### src/rtl/seven_seg_scroller.sv
// seven_seg_scroller: display stage for the signed multiplier datapath.
// Captures a 5-digit BCD magnitude plus sign into a 6-character buffer and
// time-multiplexes a 4-digit active-low seven-segment display. Scroll
// pulses slide the 4-character window across the 6 characters.
//
// Ports:
//   clk          system clock, rising edge
//   rst          asynchronous active-high reset
//   load         single-cycle pulse, captures bcd and sign
//   bcd[19:0]    five BCD nibbles, [3:0] = units
//   sign         1 = negative product
//   scroll_left  pulse, window moves towards more-significant characters
//   scroll_right pulse, window moves towards less-significant characters
//   an[3:0]      digit enables, active-low, an[0] = rightmost digit
//   seg[6:0]     {g,f,e,d,c,b,a}, active-low
module seven_seg_scroller #(
    parameter int unsigned REFRESH_DIV = 100000
) (
    input  logic        clk,
    input  logic        rst,
    input  logic        load,
    input  logic [19:0] bcd,
    input  logic        sign,
    input  logic        scroll_left,
    input  logic        scroll_right,
    output logic [3:0]  an,
    output logic [6:0]  seg
);

    localparam int unsigned CNT_W   = (REFRESH_DIV > 1) ? $clog2(REFRESH_DIV) : 1;
    localparam int unsigned NCHAR   = 6;
    localparam logic [CNT_W-1:0] CNT_MAX = CNT_W'(REFRESH_DIV - 1);
    localparam logic [6:0] SEG_BLANK = 7'b1111111;
    localparam logic [6:0] SEG_DASH  = 7'b0111111;
    localparam logic [1:0] OFF_MAX   = 2'd2;

    logic [CNT_W-1:0] cnt_q, cnt_d;
    logic [1:0]       sel_q, sel_d;
    logic [1:0]       off_q, off_d;
    logic [19:0]      bcd_q, bcd_d;
    logic             sign_q, sign_d;
    logic [3:0]       an_q, an_d;
    logic [6:0]       seg_q, seg_d;

    logic [6:0]       char_seg [NCHAR];
    logic [4:0]       sig;
    logic [2:0]       idx;

    // Digit glyphs; anything above 9 renders blank.
    function automatic logic [6:0] encode(input logic [3:0] n);
        logic [6:0] s;
        case (n)
            4'd0:    s = 7'b1000000;
            4'd1:    s = 7'b1111001;
            4'd2:    s = 7'b0100100;
            4'd3:    s = 7'b0110000;
            4'd4:    s = 7'b0011001;
            4'd5:    s = 7'b0010010;
            4'd6:    s = 7'b0000010;
            4'd7:    s = 7'b1111000;
            4'd8:    s = 7'b0000000;
            4'd9:    s = 7'b0010000;
            default: s = SEG_BLANK;
        endcase
        return s;
    endfunction

    // Character buffer with leading-zero blanking. sig[k] is set when some
    // nibble at k or above is a valid nonzero digit; invalid nibbles never count.
    always_comb begin
        sig = '0;
        for (int k = 4; k >= 0; k--) begin
            logic [3:0] n;
            n = bcd_q[4*k +: 4];
            sig[k] = ((n != 4'd0) && (n <= 4'd9)) || ((k < 4) ? sig[k+1] : 1'b0);
        end
        for (int k = 0; k < 5; k++) begin
            if ((k != 0) && !sig[k]) char_seg[k] = SEG_BLANK;
            else                     char_seg[k] = encode(bcd_q[4*k +: 4]);
        end
        char_seg[5] = sign_q ? SEG_DASH : SEG_BLANK;
    end

    // Next-state and registered-output logic.
    always_comb begin
        cnt_d  = cnt_q + CNT_W'(1);
        sel_d  = sel_q;
        off_d  = off_q;
        bcd_d  = bcd_q;
        sign_d = sign_q;
        an_d   = ~(4'b0001 << sel_q);
        seg_d  = SEG_BLANK;

        if (cnt_q == CNT_MAX) begin
            cnt_d = '0;
            sel_d = sel_q + 2'd1;
        end

        // Simultaneous left/right cancels out.
        if (scroll_left && !scroll_right && (off_q != OFF_MAX))
            off_d = off_q + 2'd1;
        else if (scroll_right && !scroll_left && (off_q != 2'd0))
            off_d = off_q - 2'd1;

        if (load) begin
            bcd_d  = bcd;
            sign_d = sign;
        end

        idx = 3'(off_q) + 3'(sel_q);
        case (idx)
            3'd0:    seg_d = char_seg[0];
            3'd1:    seg_d = char_seg[1];
            3'd2:    seg_d = char_seg[2];
            3'd3:    seg_d = char_seg[3];
            3'd4:    seg_d = char_seg[4];
            3'd5:    seg_d = char_seg[5];
            default: seg_d = SEG_BLANK;
        endcase
    end

    always_ff @(posedge clk or posedge rst) begin
        if (rst) begin
            cnt_q  <= '0;
            sel_q  <= '0;
            off_q  <= '0;
            bcd_q  <= '0;
            sign_q <= 1'b0;
            an_q   <= 4'b1111;
            seg_q  <= SEG_BLANK;
        end else begin
            cnt_q  <= cnt_d;
            sel_q  <= sel_d;
            off_q  <= off_d;
            bcd_q  <= bcd_d;
            sign_q <= sign_d;
            an_q   <= an_d;
            seg_q  <= seg_d;
        end
    end

    assign an  = an_q;
    assign seg = seg_q;

endmodule

### config.mk
export PLATFORM = ihp-sg13g2
export DESIGN_NAME = seven_seg_scroller
export DESIGN_NICKNAME = d
export VERILOG_FILES = /design/src/rtl/seven_seg_scroller.sv
export SDC_FILE = /design/constraint.sdc
export NUM_CORES = 1
export LEC_CHECK = 0
export BUFFER_PORTS_ARGS = -buffer_cell sg13g2_buf_4
export CAP_MARGIN = 20
export CORE_UTILIZATION = 30
export CTS_CLUSTER_DIAMETER = 100
export CTS_CLUSTER_SIZE = 7
export DETAILED_ROUTE_END_ITERATION = 12
export PLACE_DENSITY_LB_ADDON = 0.3
export SLEW_MARGIN = 10
export SYNTH_ARGS = -nofsm -noshare
export SYNTH_HDL_FRONTEND = slang
export SYNTH_SLANG_ARGS = --single-unit
### constraint.sdc
create_clock -name clk -period 1.5 [get_ports clk]
set_input_delay 0.075 -clock clk [delete_from_list [all_inputs] [get_ports clk]]
set_output_delay 0.075 -clock clk [all_outputs]
set_load 0.005 [all_outputs]
# After elaboration in Yosys (flattened, before gate mapping)
# Memories as Yosys holds them, arrays and structs flattened.
# Cells that the tools add are included.
[totals]
word_cells = 59
output_inout_bits = 11
input_bits = 26
register_bits = 53
romBits = 560
mem_count = 5
[classes]
n_eq_ne = 7
n_reduce_logical = 20
n_mux = 9
shift = 1
n_lt_le_gt_ge = 4
add_sub_neg = 5
bitwise_logic = 1
[memory_table]
columns = ["name", "depth", "width", "rd", "rd_clocked_by_memory_dff", "wr", "line_no", "text"]
rows = [
  ["(name not given)", 16, 7, 1, 0, 0, "52", "case (n)"],
  ["(name not given)", 16, 7, 1, 0, 0, "52", ""],
  ["(name not given)", 16, 7, 1, 0, 0, "52", ""],
  ["(name not given)", 16, 7, 1, 0, 0, "52", ""],
  ["(name not given)", 16, 7, 1, 0, 0, "52", ""],
]
[ops]
columns = ["cell", "count"]
rows = [
  ["one-hot mux 7 bit (6 select lines)", 1],
  ["two-way mux 7 bit", 5],
  ["adder 17 x 1 -> 17 bit (second input constant)", 1],
  ["equality test 17 bit (second input constant)", 1],
  ["two-way mux 17 bit", 1],
  ["less-or-equal comparator 4 bit (second input constant)", 4],
  ["nonzero test 4 bit", 4],
  ["logical AND 1 bit", 8],
  ["equality test 3 x 2 -> 1 bit (second input constant)", 2],
  ["equality test 3 bit (second input constant)", 2],
  ["adder 2 x 1 -> 2 bit (second input constant)", 2],
  ["two-way mux 2 bit", 2],
  ["inverter 4 bit", 1],
  ["nonzero test 2 bit", 2],
  ["<< shifter 1 x 2 -> 4 bit (first input constant)", 1],
  ["adder 2 x 2 -> 3 bit", 1],
  ["equality test 3 x 1 -> 1 bit (second input constant)", 1],
  ["zero test 3 bit", 1],
  ["logical OR 1 bit", 3],
  ["zero test 1 bit", 2],
  ["inequality test 2 bit (second input constant)", 1],
  ["subtractor 2 x 1 -> 2 bit (second input constant)", 1],
]

# Depth between registers and ports, before layout
# Gate-level depths: netlist of the first run.
[depth]
word_depth = 7
mapped_depth = 7

# Worst setup path after synthesis of the first run
# No wires, ideal clock.
[synth_path]
kind = "register to register"
startpoint = "register cnt_q[0]"
endpoint = "register cnt_q[16]"
t_arrival_ps = 1118
n_path_buf = 1
path_stages_with_launch = 7
period_less_slack_ps = 1240
setup_ps = 122
path_slack_ps = 260
path_cell_list = "dfrbpq_1 -> and4_2 -> and4_1 -> buf_8 -> and4_1 -> and3_1 -> mux2_1"
[synth_between]
elab_chain_len = 2
word_cells_on_any_way = 3
[synth_lines]
columns = ["element", "line_no", "text"]
rows = [
  ["start, declared", "37", "logic [CNT_W-1:0] cnt_q, cnt_d;"],
  ["start signal, assigned", "132", "cnt_q <= cnt_d;"],
  ["adder 17 x 1 -> 17 bit or equality test 17 bit (tied branches)", "86, 94", ""],
  ["two-way mux 17 bit (*)", "94", "if (cnt_q == CNT_MAX) begin"],
  ["via cnt_d[16]", "37", ""],
]
# Mark *: on every way through the listed nets, which the timed path passes. The rest lies on a longest branch.
# A chain may end at the register's enable or synchronous reset.

# Worst setup path in the final report of the first run
[layout_path]
startpoint = "register bcd_q[17]"
endpoint = "register seg_q[0], in the netlist seg[0]"
[layout_between]
elab_chain_len = 7
word_cells_on_any_way = 12
[layout_lines]
columns = ["element", "line_no", "text"]
rows = [
  ["start, declared", "40", "logic [19:0] bcd_q, bcd_d;"],
  ["start signal, assigned", "127", "bcd_q <= '0;"],
  ["start signal, assigned", "135", "bcd_q <= bcd_d;"],
  ["less-or-equal comparator 4 bit or nonzero test 4 bit (tied branches)", "75", "sig[k] = ((n != 4'd0) && (n <= 4'd9)) || ((k < 4) ? sig[k+1] : 1'b0);"],
  ["logical AND 1 bit", "75", ""],
  ["logical OR 1 bit (3 in series)", "75", ""],
  ["two-way mux 7 bit", "78", "if ((k != 0) && !sig[k]) char_seg[k] = SEG_BLANK;"],
  ["one-hot mux 7 bit (6 select lines) (*)", "111", "case (idx)"],
  ["end signal, assigned", "138", "seg_q <= seg_d;"],
  ["end, declared", "43", "logic [6:0] seg_q, seg_d;"],
]
# Every way passes the cells marked *; elsewhere a longest branch is shown, timed or not.

==> results of run 1 <==
==> metal layers <==
layer	wire (um)	track usage, %
Metal5	0	0
Metal4	95	0
Metal3	4650	7.85
Metal2	5320	12.2
==> cell type report <==
class / instances / area (um2) / share of cell area, %
Sequential cell: 53 / 2600 / 39.2
Timing Repair Buffer: 86 / 1030 / 15.5
Multi-Input combinational cell: 258 / 2720 / 41.0
Clock inverter: 3 / 16.3 / 0.246
Inverter: 25 / 136 / 2.05
Clock buffer: 9 / 131 / 1.97
==> timing repair <==
| item | 4_1_cts | 5_1_grt |
|---|---|---|
| gates resized for setup | 0 | 0 |
| endpoints found under the hold margin | 7 | 9 |
| setup buffers | 0 | 0 |
| hold buffers | 7 | 9 |
==> logic make-up (layout without fill, tap and decap cells) <==
logic type / after synthesis / after routing / synth area share (%)
buf+inv: 45 / 123 / 5.45
compound gates: 73 / 73 / 12.8
mux: 16 / 16 / 5.16
xor+xnor: 23 / 23 / 5.94
simple gates: 146 / 146 / 24.5
flops: 53 / 53 / 46.2
==> synthesized netlist by cell type (all sizes together) <==
master	instances
mux2	16
nand4	6
nand2	30
or4	6
or2	4
inv	25
dfrbpq	53
xnor2	11
nor4	8
and3	1
nand3b	5
buf	20
nor2	28
or3	4
nor3	9
nand3	15
and2	8
and4	6
a22oi	6
nand2b	9
o21ai	28
a21o	4
xor2	12
a221oi	4
a21oi	31
nor2b	7
==> stage by stage <==
step / area [um2] / utilization [%] / std cells / setup WS, ns / hold slack (ns)
finish: 6630 / 36.8 / 434 / 0.213 / 0.0273
global route: 6630 / 36.8 / 434 / 0.112 / 0.00332
CTS: 6480 / 36.0 / 425 / 0.201 / 0.000657
detailed placement: 6220 / 34.5 / 406 / 0.220 / 0.241
global placement: 6220 / 34.5 / 406 / 0.263 / 0.239
floorplan: 5620 / - / 356 / 0.260 / 0.174
==> power by group <==
part | switching (W) | internal, W | total, W
Sequential | 0.0000842 | 0.00211 | 0.00219
Clock | 0.000323 | 0.000228 | 0.000552
Combinational | 0.000430 | 0.000417 | 0.000847
==> final timing paths <==
check / start / endpoint / slack (ns) / cells past startpoint
setup / recovery: bcd_q[17] / seg[0] / 0.21 / 5
hold / removal: bcd[16] / bcd_q[16] / 0.03 / 2
setup reg to reg: bcd_q[17] / seg[0] / 0.21 / 5
hold reg to reg: cnt_q[3] / cnt_q[3] / 0.30 / 1
max in group asynchronous: rst / off_q[1] / 0.87 / 4
min in group asynchronous: rst / bcd_q[5] / 0.29 / 3
==> sequential cells by signal, summed over array words and instances, names as in the netlist <==
| name | count |
|---|---|
| seg | 7 |
| sign_q | 1 |
| off_q | 2 |
| sel_q | 2 |
| cnt_q | 17 |
| bcd_q | 20 |
| an | 4 |
==> critical path, delay by kind of cell, from the launching register on <==
kind               cells  cell delay [ns]
DFF                    1             0.24
and+or+nand+nor        3             0.44
AOI/OAI and AO/OA      2             0.48
==> impl_metrics.yaml, run 1 <==
sta:
  finalHoldViolCount: 0
  finalCriticalPeriod_ns: 1.29
  timing.final.crit_share_pct: 85.8
  skew_ns: 0.0110
  clock.fmax_ghz: 0.777
  fin_setup_tns_ns: 0
  drv_slew: 0
  slew_headroom_pct: 82.7
  rsz0062_at_grt: "no"
  fanout_violations: 0
  worst_pin_slew_ns: 0.434
  setup_viol: 0
place:
  hpwl_um: 7790
  gp_routability_congestion: 0.470
  port_buffers: 36
critical_path:
  cp-end-kind: "flop"
  critical_path_required_ns: 1.61
  start_kind: "flop"
  slowest_delay_ns: 0.28
  cp_slowest_cell: "or4_1"
  path_max_fanout: 8
  crit_arrival_ns: 1.40
  worstPathCellList: "or4_1 -> a22oi_1 -> nor2_1 -> a221oi_1 -> nor3_1"
  crit_type: "flop to flop"
final_layout:
  diodes: 0
  nFillCells: 1154
  areaGrowthSynthToFinish_pct: 17.9
  mostFrequentLayoutCells: "53 x dfrbpq_1, 45 x buf_4, 34 x buf_1, 30 x nand2_1, 29 x a21oi_1"
  drive_gt1_share_pct: 11.8
  finalNetCount: 459
  layout_commonest_cell: "dfrbpq_1"
die:
  rows: 35
  taps: 0
  die_x_um: 172
  fp.dieArea_um2: 29600
  design.core.area_um2: 18000
  die_y_um: 172
  ios: 37
  start_util_pct: 31.2
route:
  antenna_left: 0
  finalWirelength_um: 10100
  drc_errors: 0
  drt_iter0_drc: 144
  drt-pass1-iter-count: 4
  vias: 2634
  vias_per_cell: 6.07
  wl_per_cell_um: 23.2
yosys:
  yosysTopAreaCellShare_pct: 46.2
  synthTopCellsByArea: "dfrbpq_1 46%, mux2_1 5.2%, a21oi_1 4.7%, o21ai_1 4.5%, nand2_1 3.9%"
  netlist_area_um2: 5620
  yosys.area.top_type: "dfrbpq_1"
  yosysWarnings: 1
  synth_cell_type_count: 33
  ys_ff_latch: 53
  synthCells: 356
  syn_nets: 382
  avgSynthCellArea_um2: 15.8
  ys_seq_area_share_pct: 46.2
clock_tree:
  cts_tree: "done"
  clock_latency_ns: 0.24
  cts.sinks: 53
  path_clk_slew_ns: 0.06
  clockRootBuffer: "buf_4"
  cts_made_buffers: 9
  cts-htree-levels: 3
  clockBufferDepth: 2
global_route:
  grt_max_degree: 9
  grtUsageTotal_pct: 4.90
  grt_pass1_vias: 2768
  antenna_found_initial: 0
  grt_first_pass_wirelength_um: 16700
  gr-total-overflow: 0
outcome:
  status: "complete, no violations"
power_and_ir_drop:
  vdd_drop_max_uv: 6800
  power_density_nw_per_um2: 541
  power.total_w: 0.00359
  power_leakage_nw: 748
job:
  drv_cap: 0
hold_path:
  min-delay-path-class: "input port to flop"
Power figures use the tool's default switching activity.
==> run 2: changes to the inputs <==
--- a/config.mk
+++ b/config.mk
@@ -5,8 +5,10 @@
 export SDC_FILE = /design/constraint.sdc
 export NUM_CORES = 1
 export LEC_CHECK = 0
+export ABC_AREA = 1
 export BUFFER_PORTS_ARGS = -buffer_cell sg13g2_buf_4
 export CAP_MARGIN = 20
+export CORE_MARGIN = 22
 export CORE_UTILIZATION = 30
 export CTS_CLUSTER_DIAMETER = 100
 export CTS_CLUSTER_SIZE = 7
==> run 2 against run 1 <==
  * Cell area decreased by 2.6%
  * Worst hold slack improved by 0.056 ns
  * Synthesized area decreased by 7.4%
  * Sequential cell count unchanged
  * Register-to-register slack got worse by 0.05 ns
  * Largest cell class is now sequential cells
==> impl_metrics.yaml, run 2 <==
outcome:
  status: "complete, no violations"
global_route:
  grt_max_degree: 9
  grtUsageTotal_pct: 4.34
  grt_first_pass_wirelength_um: 15500
  grt_pass1_vias: 2776
  gr-total-overflow: 0
  antenna_found_initial: 0
final_layout:
  mostFrequentLayoutCells: "67 x inv_1, 53 x dfrbpq_1, 48 x nand2_1, 45 x buf_4, 41 x a21oi_1"
  areaGrowthSynthToFinish_pct: 24.0
  diodes: 0
  top_register: "bcd_q"
  final_core_util_pct: 38.2
  largest_reg_flops: 20
  drive_gt1_share_pct: 11.7
  finalNetCount: 488
  layout_commonest_cell: "inv_1"
critical_path:
  start_kind: "flop"
  critical_path_required_ns: 1.63
  path_common_cell: "nor2_1"
  crit_arrival_ns: 1.47
  cp_top_family: "simple AND/OR/NAND/NOR gates"
  cp_slowest_cell: "nand3_1"
  worstPathCellList: "nor2_1 -> nor2_1 -> nand3_1 -> nor4_1 -> a21o_1 -> nor3_1 -> nand2_1 -> nor2_1"
  slowest_delay_ns: 0.26
  worst-path-buf-inv: 0
  crit_type: "flop to flop"
  path_max_fanout: 7
  cp-end-kind: "flop"
yosys:
  netlist_area_um2: 5210
  ys_ff_latch: 53
  syn_nets: 393
  yosys-top-cells-count: "65 x inv_1, 53 x dfrbpq_1, 48 x nand2_1"
  avgSynthCellArea_um2: 14.2
  yosys.area.top_type: "dfrbpq_1"
  synthCells: 367
  ys.flop_type: "dfrbpq_1"
  yosysMostFrequentCell: "inv_1"
  synth_cell_type_count: 26
  synthTopCellsByArea: "dfrbpq_1 50%, a21oi_1 7.1%, o21ai_1 7.0%, inv_1 6.8%, nand2_1 6.7%"
  yosysWarnings: 1
  ys_seq_area_share_pct: 49.8
  yosysTopAreaCellShare_pct: 49.8
clock_tree:
  cts_made_buffers: 9
  clockBufferDepth: 2
  cts_tree: "done"
  clock_latency_ns: 0.23
  clockRootBuffer: "buf_4"
  cts.sinks: 53
  cts-htree-levels: 3
  path_clk_slew_ns: 0.05
sta:
  fin_setup_tns_ns: 0
  worst_pin_slew_ns: 0.278
  slew_headroom_pct: 88.9
  finalCriticalPeriod_ns: 1.34
  drv_slew: 0
  whs_ns: 0.0836
  fanout_violations: 0
  clock.fmax_ghz: 0.747
  skew_ns: 0.00410
  finalHoldViolCount: 0
  timing.final.crit_share_pct: 89.3
  rsz0062_at_grt: "no"
  setup_viol: 0
power_and_ir_drop:
  vdd_drop_max_uv: 16300
  power_density_nw_per_um2: 526
  power_leakage_nw: 685
  power.total_w: 0.00340
route:
  wl_metal2_um: 4520
  wl_metal4_um: 162
  drt-pass1-iter-count: 4
  antenna_left: 0
  wl_per_cell_um: 19.9
  vias_per_cell: 5.72
  vias: 2647
  drc_errors: 0
  dr_wl_metal3_um: 4510
  drt_iter0_drc: 75
  finalWirelength_um: 9190
die:
  taps: 0
  ios: 37
  rows: 34
  start_util_pct: 30.8
  die_y_um: 176
  die_x_um: 176
  fp.dieArea_um2: 30900
  design.core.area_um2: 16900
place:
  gp_routability_congestion: 0.506
  hpwl_um: 7430
  port_buffers: 36
job:
  drv_cap: 0
hold_path:
  min-delay-path-class: "input port to async pin"
run 2: cell count changes after synthesis, moves of 7 or more:
cell     change
nand2_1     +18
xor2_1       -7
a21oi_1     +12
o21ai_1     +12
inv_1       +40
nor3_1       +8
nor2_1       +8
nand3_1      -9
and2_1       -7
mux2_1      -16
buf_1       -12
run 2: final cells by class:
class | count | area, um2
Fill cell | 1082 | 10400
Sequential cell | 53 | 2600
Multi-Input combinational cell | 244 | 2230
Timing Repair Buffer | 89 | 1130
Inverter | 65 | 356
Clock buffer | 9 | 131
Clock inverter | 3 | 16.3
run 2: worst paths after layout:
| kind | startpoint | end | slack [ns] | cells past startpoint |
|---|---|---|---|---|
| hold / removal | rst | cnt_q[16] | 0.08 | 2 |
| setup / recovery | sel_q[1] | seg[3] | 0.16 | 8 |
| setup reg to reg | sel_q[1] | seg[3] | 0.16 | 8 |
| min in group clk | scroll_right | off_q[0] | 0.12 | 4 |
| max in group asynchronous | rst | seg[5] | 0.82 | 5 |
| hold reg to reg | cnt_q[0] | cnt_q[0] | 0.29 | 1 |
run 2: kinds of logic after synthesis:
family          count (synthesis)  synth area share (%)
buf+inv                        70                  7.49
simple gates                  145                  23.8
flops                          53                  49.8
compound gates                 87                  15.5
xor+xnor                       12                  3.34
run 2: repair_timing:
item / in CTS / in global routing
setup buffers: 0 / 1
hold buffers: 25 / 0
endpoints found under the hold margin: 21 / 0
gates resized for setup: 0 / 2
setup endpoints to repair: 0 / 6
run 2: through the flow:
step | cell area [um2] | std cells | setup WS (ns)
floorplan | 5210 | 367 | 0.0886
CTS | 6450 | 462 | 0.124
detailed placement | 5890 | 425 | 0.139
global placement | 5890 | 424 | 0.186
global route | 6460 | 463 | 0.0146
finish | 6460 | 463 | 0.161
run 2: layer usage:
layer | GRT usage (%) | vias to the layer above | part of all wire, %
Metal1 | - | 1443 | -
Metal2 | 10.1 | 1172 | 49
Metal3 | 7.55 | 32 | 49
Metal4 | 0 | 0 | 1.8
Metal5 | 0 | - | 0
run 2: report_power, final:
group	switching (W)	internal (W)
sequential	0.0000619	0.00210
clock	0.000296	0.000227
combinational	0.000374	0.000337
total	0.000731	0.00267
==> run 3: changes to the inputs <==
--- a/config.mk
+++ b/config.mk
@@ -14,6 +14,7 @@
 export CTS_CLUSTER_SIZE = 7
 export DETAILED_ROUTE_END_ITERATION = 12
 export PLACE_DENSITY_LB_ADDON = 0.3
+export REMOVE_ABC_BUFFERS = 1
 export SLEW_MARGIN = 10
 export SYNTH_ARGS = -nofsm -noshare
 export SYNTH_HDL_FRONTEND = slang
==> run 3 against run 2 <==
  * First-iteration DRC count is 69% higher
  * Power is 0.57% higher
  * Largest power group unchanged
  * Highest routed layer unchanged
  * Sequential power hardly changed
  * Critical endpoint is now seg[4]
  * Sequential cell count stayed put
  * Die area stayed put
==> impl_metrics.yaml, run 3 (synthesized netlist as in run 2, its figures left out) <==
critical_path:
  start_kind: "flop"
  crit_type: "flop to flop"
  cp-end-kind: "flop"
  r2r-end: "seg[4]"
  path_max_fanout: 6
  cp_slowest_cell: "dfrbpq_1"
  crit_arrival_ns: 1.49
  r2r_start: "bcd_q[17]"
  worstPathCellList: "nor2_2 -> xnor2_1 -> nand2_2 -> nor2_1 -> o21ai_1 -> nand2b_2 -> nor2_1 -> nor2_1 -> a21oi_1 -> nor3_1"
  path_common_cell: "nor2_1"
  worst-path-buf-inv: 0
  rrSetupSlack_ns: 0.13
  critical_path_required_ns: 1.63
  slowest_delay_ns: 0.21
  cp_top_family: "simple AND/OR/NAND/NOR gates"
  rr_worst_depth: 10
final_layout:
  final_core_util_pct: 37.9
  finalNetCount: 482
  diodes: 0
  mostFrequentLayoutCells: "68 x inv_1, 53 x dfrbpq_1, 47 x nand2_1, 45 x buf_4, 41 x a21oi_1"
  areaGrowthSynthToFinish_pct: 22.8
  largest_reg_flops: 20
  top_register: "bcd_q"
  layout_commonest_cell: "inv_1"
  drive_gt1_share_pct: 12.7
route:
  drt-pass1-iter-count: 4
  wl_per_cell_um: 20.6
  vias_per_cell: 5.71
  finalWirelength_um: 9420
  vias: 2609
  drc_errors: 0
  drt_iter0_drc: 127
  antenna_left: 0
sta:
  fin_setup_tns_ns: 0
  setup_viol: 0
  rsz0062_at_grt: "no"
  finalCriticalPeriod_ns: 1.37
  clock.fmax_ghz: 0.732
  worst_pin_slew_ns: 0.252
  skew_ns: 0.0102
  drv_slew: 0
  timing.final.crit_share_pct: 91.1
  finalHoldViolCount: 0
  whs_ns: 0.0119
  fanout_violations: 0
  slew_headroom_pct: 90.0
clock_tree:
  cts_made_buffers: 9
  clock_latency_ns: 0.24
  clockRootBuffer: "buf_4"
  cts.sinks: 53
  cts-htree-levels: 3
  clockBufferDepth: 2
  cts_tree: "done"
  path_clk_slew_ns: 0.06
global_route:
  grt_first_pass_wirelength_um: 15700
  grtUsageTotal_pct: 4.37
  grt_pass1_vias: 2802
  grt_max_degree: 9
  antenna_found_initial: 0
  gr-total-overflow: 0
die:
  rows: 34
  design.core.area_um2: 16900
  start_util_pct: 30.8
  die_y_um: 176
  die_x_um: 176
  taps: 0
  ios: 37
  fp.dieArea_um2: 30900
hold_path:
  min-delay-path-class: "input port to flop"
  min_from: "bcd[0]"
  whs_path_depth: 3
  min_to: "bcd_q[0]"
place:
  hpwl_um: 7580
  gp_routability_congestion: 0.525
  port_buffers: 36
power_and_ir_drop:
  power_density_nw_per_um2: 534
  vdd_drop_max_uv: 10600
  power_leakage_nw: 684
job:
  drv_cap: 0
outcome:
  status: "complete, no violations"
-- run 3: timing repair --
| action | in CTS | in global routing |
|---|---|---|
| setup endpoints to repair | 0 | 6 |
| resized for setup | 0 | 4 |
| hold endpoints to repair | 20 | 0 |
| hold buffers | 20 | 0 |
| setup buffers | 0 | 1 |
-- run 3: area by class of cell --
| type | count | area, um2 |
|---|---|---|
| fill | 1106 | 10500 |
| sequential | 53 | 2600 |
| inverter | 65 | 354 |
| clock inverter | 3 | 16.3 |
| timing repair buffer | 83 | 1060 |
| multi-input combinational | 244 | 2240 |
| clock buffer | 9 | 131 |
-- run 3: worst max-delay path by stage --
stage | from | end | slack (ns) | cells past startpoint
2_1_floorplan | cnt_q[0] | cnt_q[16] | 0.09 | 9
3_3_place_gp | bcd_q[17] | seg[5] | 0.12 | 10
3_5_place_dp | bcd_q[17] | seg[4] | 0.03 | 10
4_1_cts | bcd_q[17] | seg[4] | 0.01 | 10
5_1_grt | bcd_q[19] | seg[4] | 0.01 | 10
6_report | bcd_q[17] | seg[4] | 0.13 | 10
-- run 3: where the power goes --
group / switching [W] / internal (W)
logic: 0.000386 / 0.000332
clock network: 0.000307 / 0.000227
registers: 0.0000636 / 0.00210
total: 0.000756 / 0.00266
-- run 3: per-layer routing --
metal | GRT usage [%] | wire length [um]
Metal2 | 10.2 | 4730
Metal3 | 7.55 | 4590
Metal4 | 0 | 94
Metal5 | 0 | 0
-- run 3: through the flow --
stage               power [W]  area, um2  cells  setup WS [ns]
floorplan             0.00257       5170    362         0.0886
global placement      0.00286       5900    424          0.119
detailed placement    0.00288       5900    424         0.0293
CTS                   0.00344       6380    456         0.0106
global route          0.00360       6400    457         0.0100
finish                0.00342       6400    457          0.134
-- run 3: tightest hold or removal path, delay by kind of cell --
kind	cells	cell delay [ns]
buffers and inverters	1	0.06
and+or+nand+nor	1	0.04
AOI/OAI and AO/OA	1	0.04
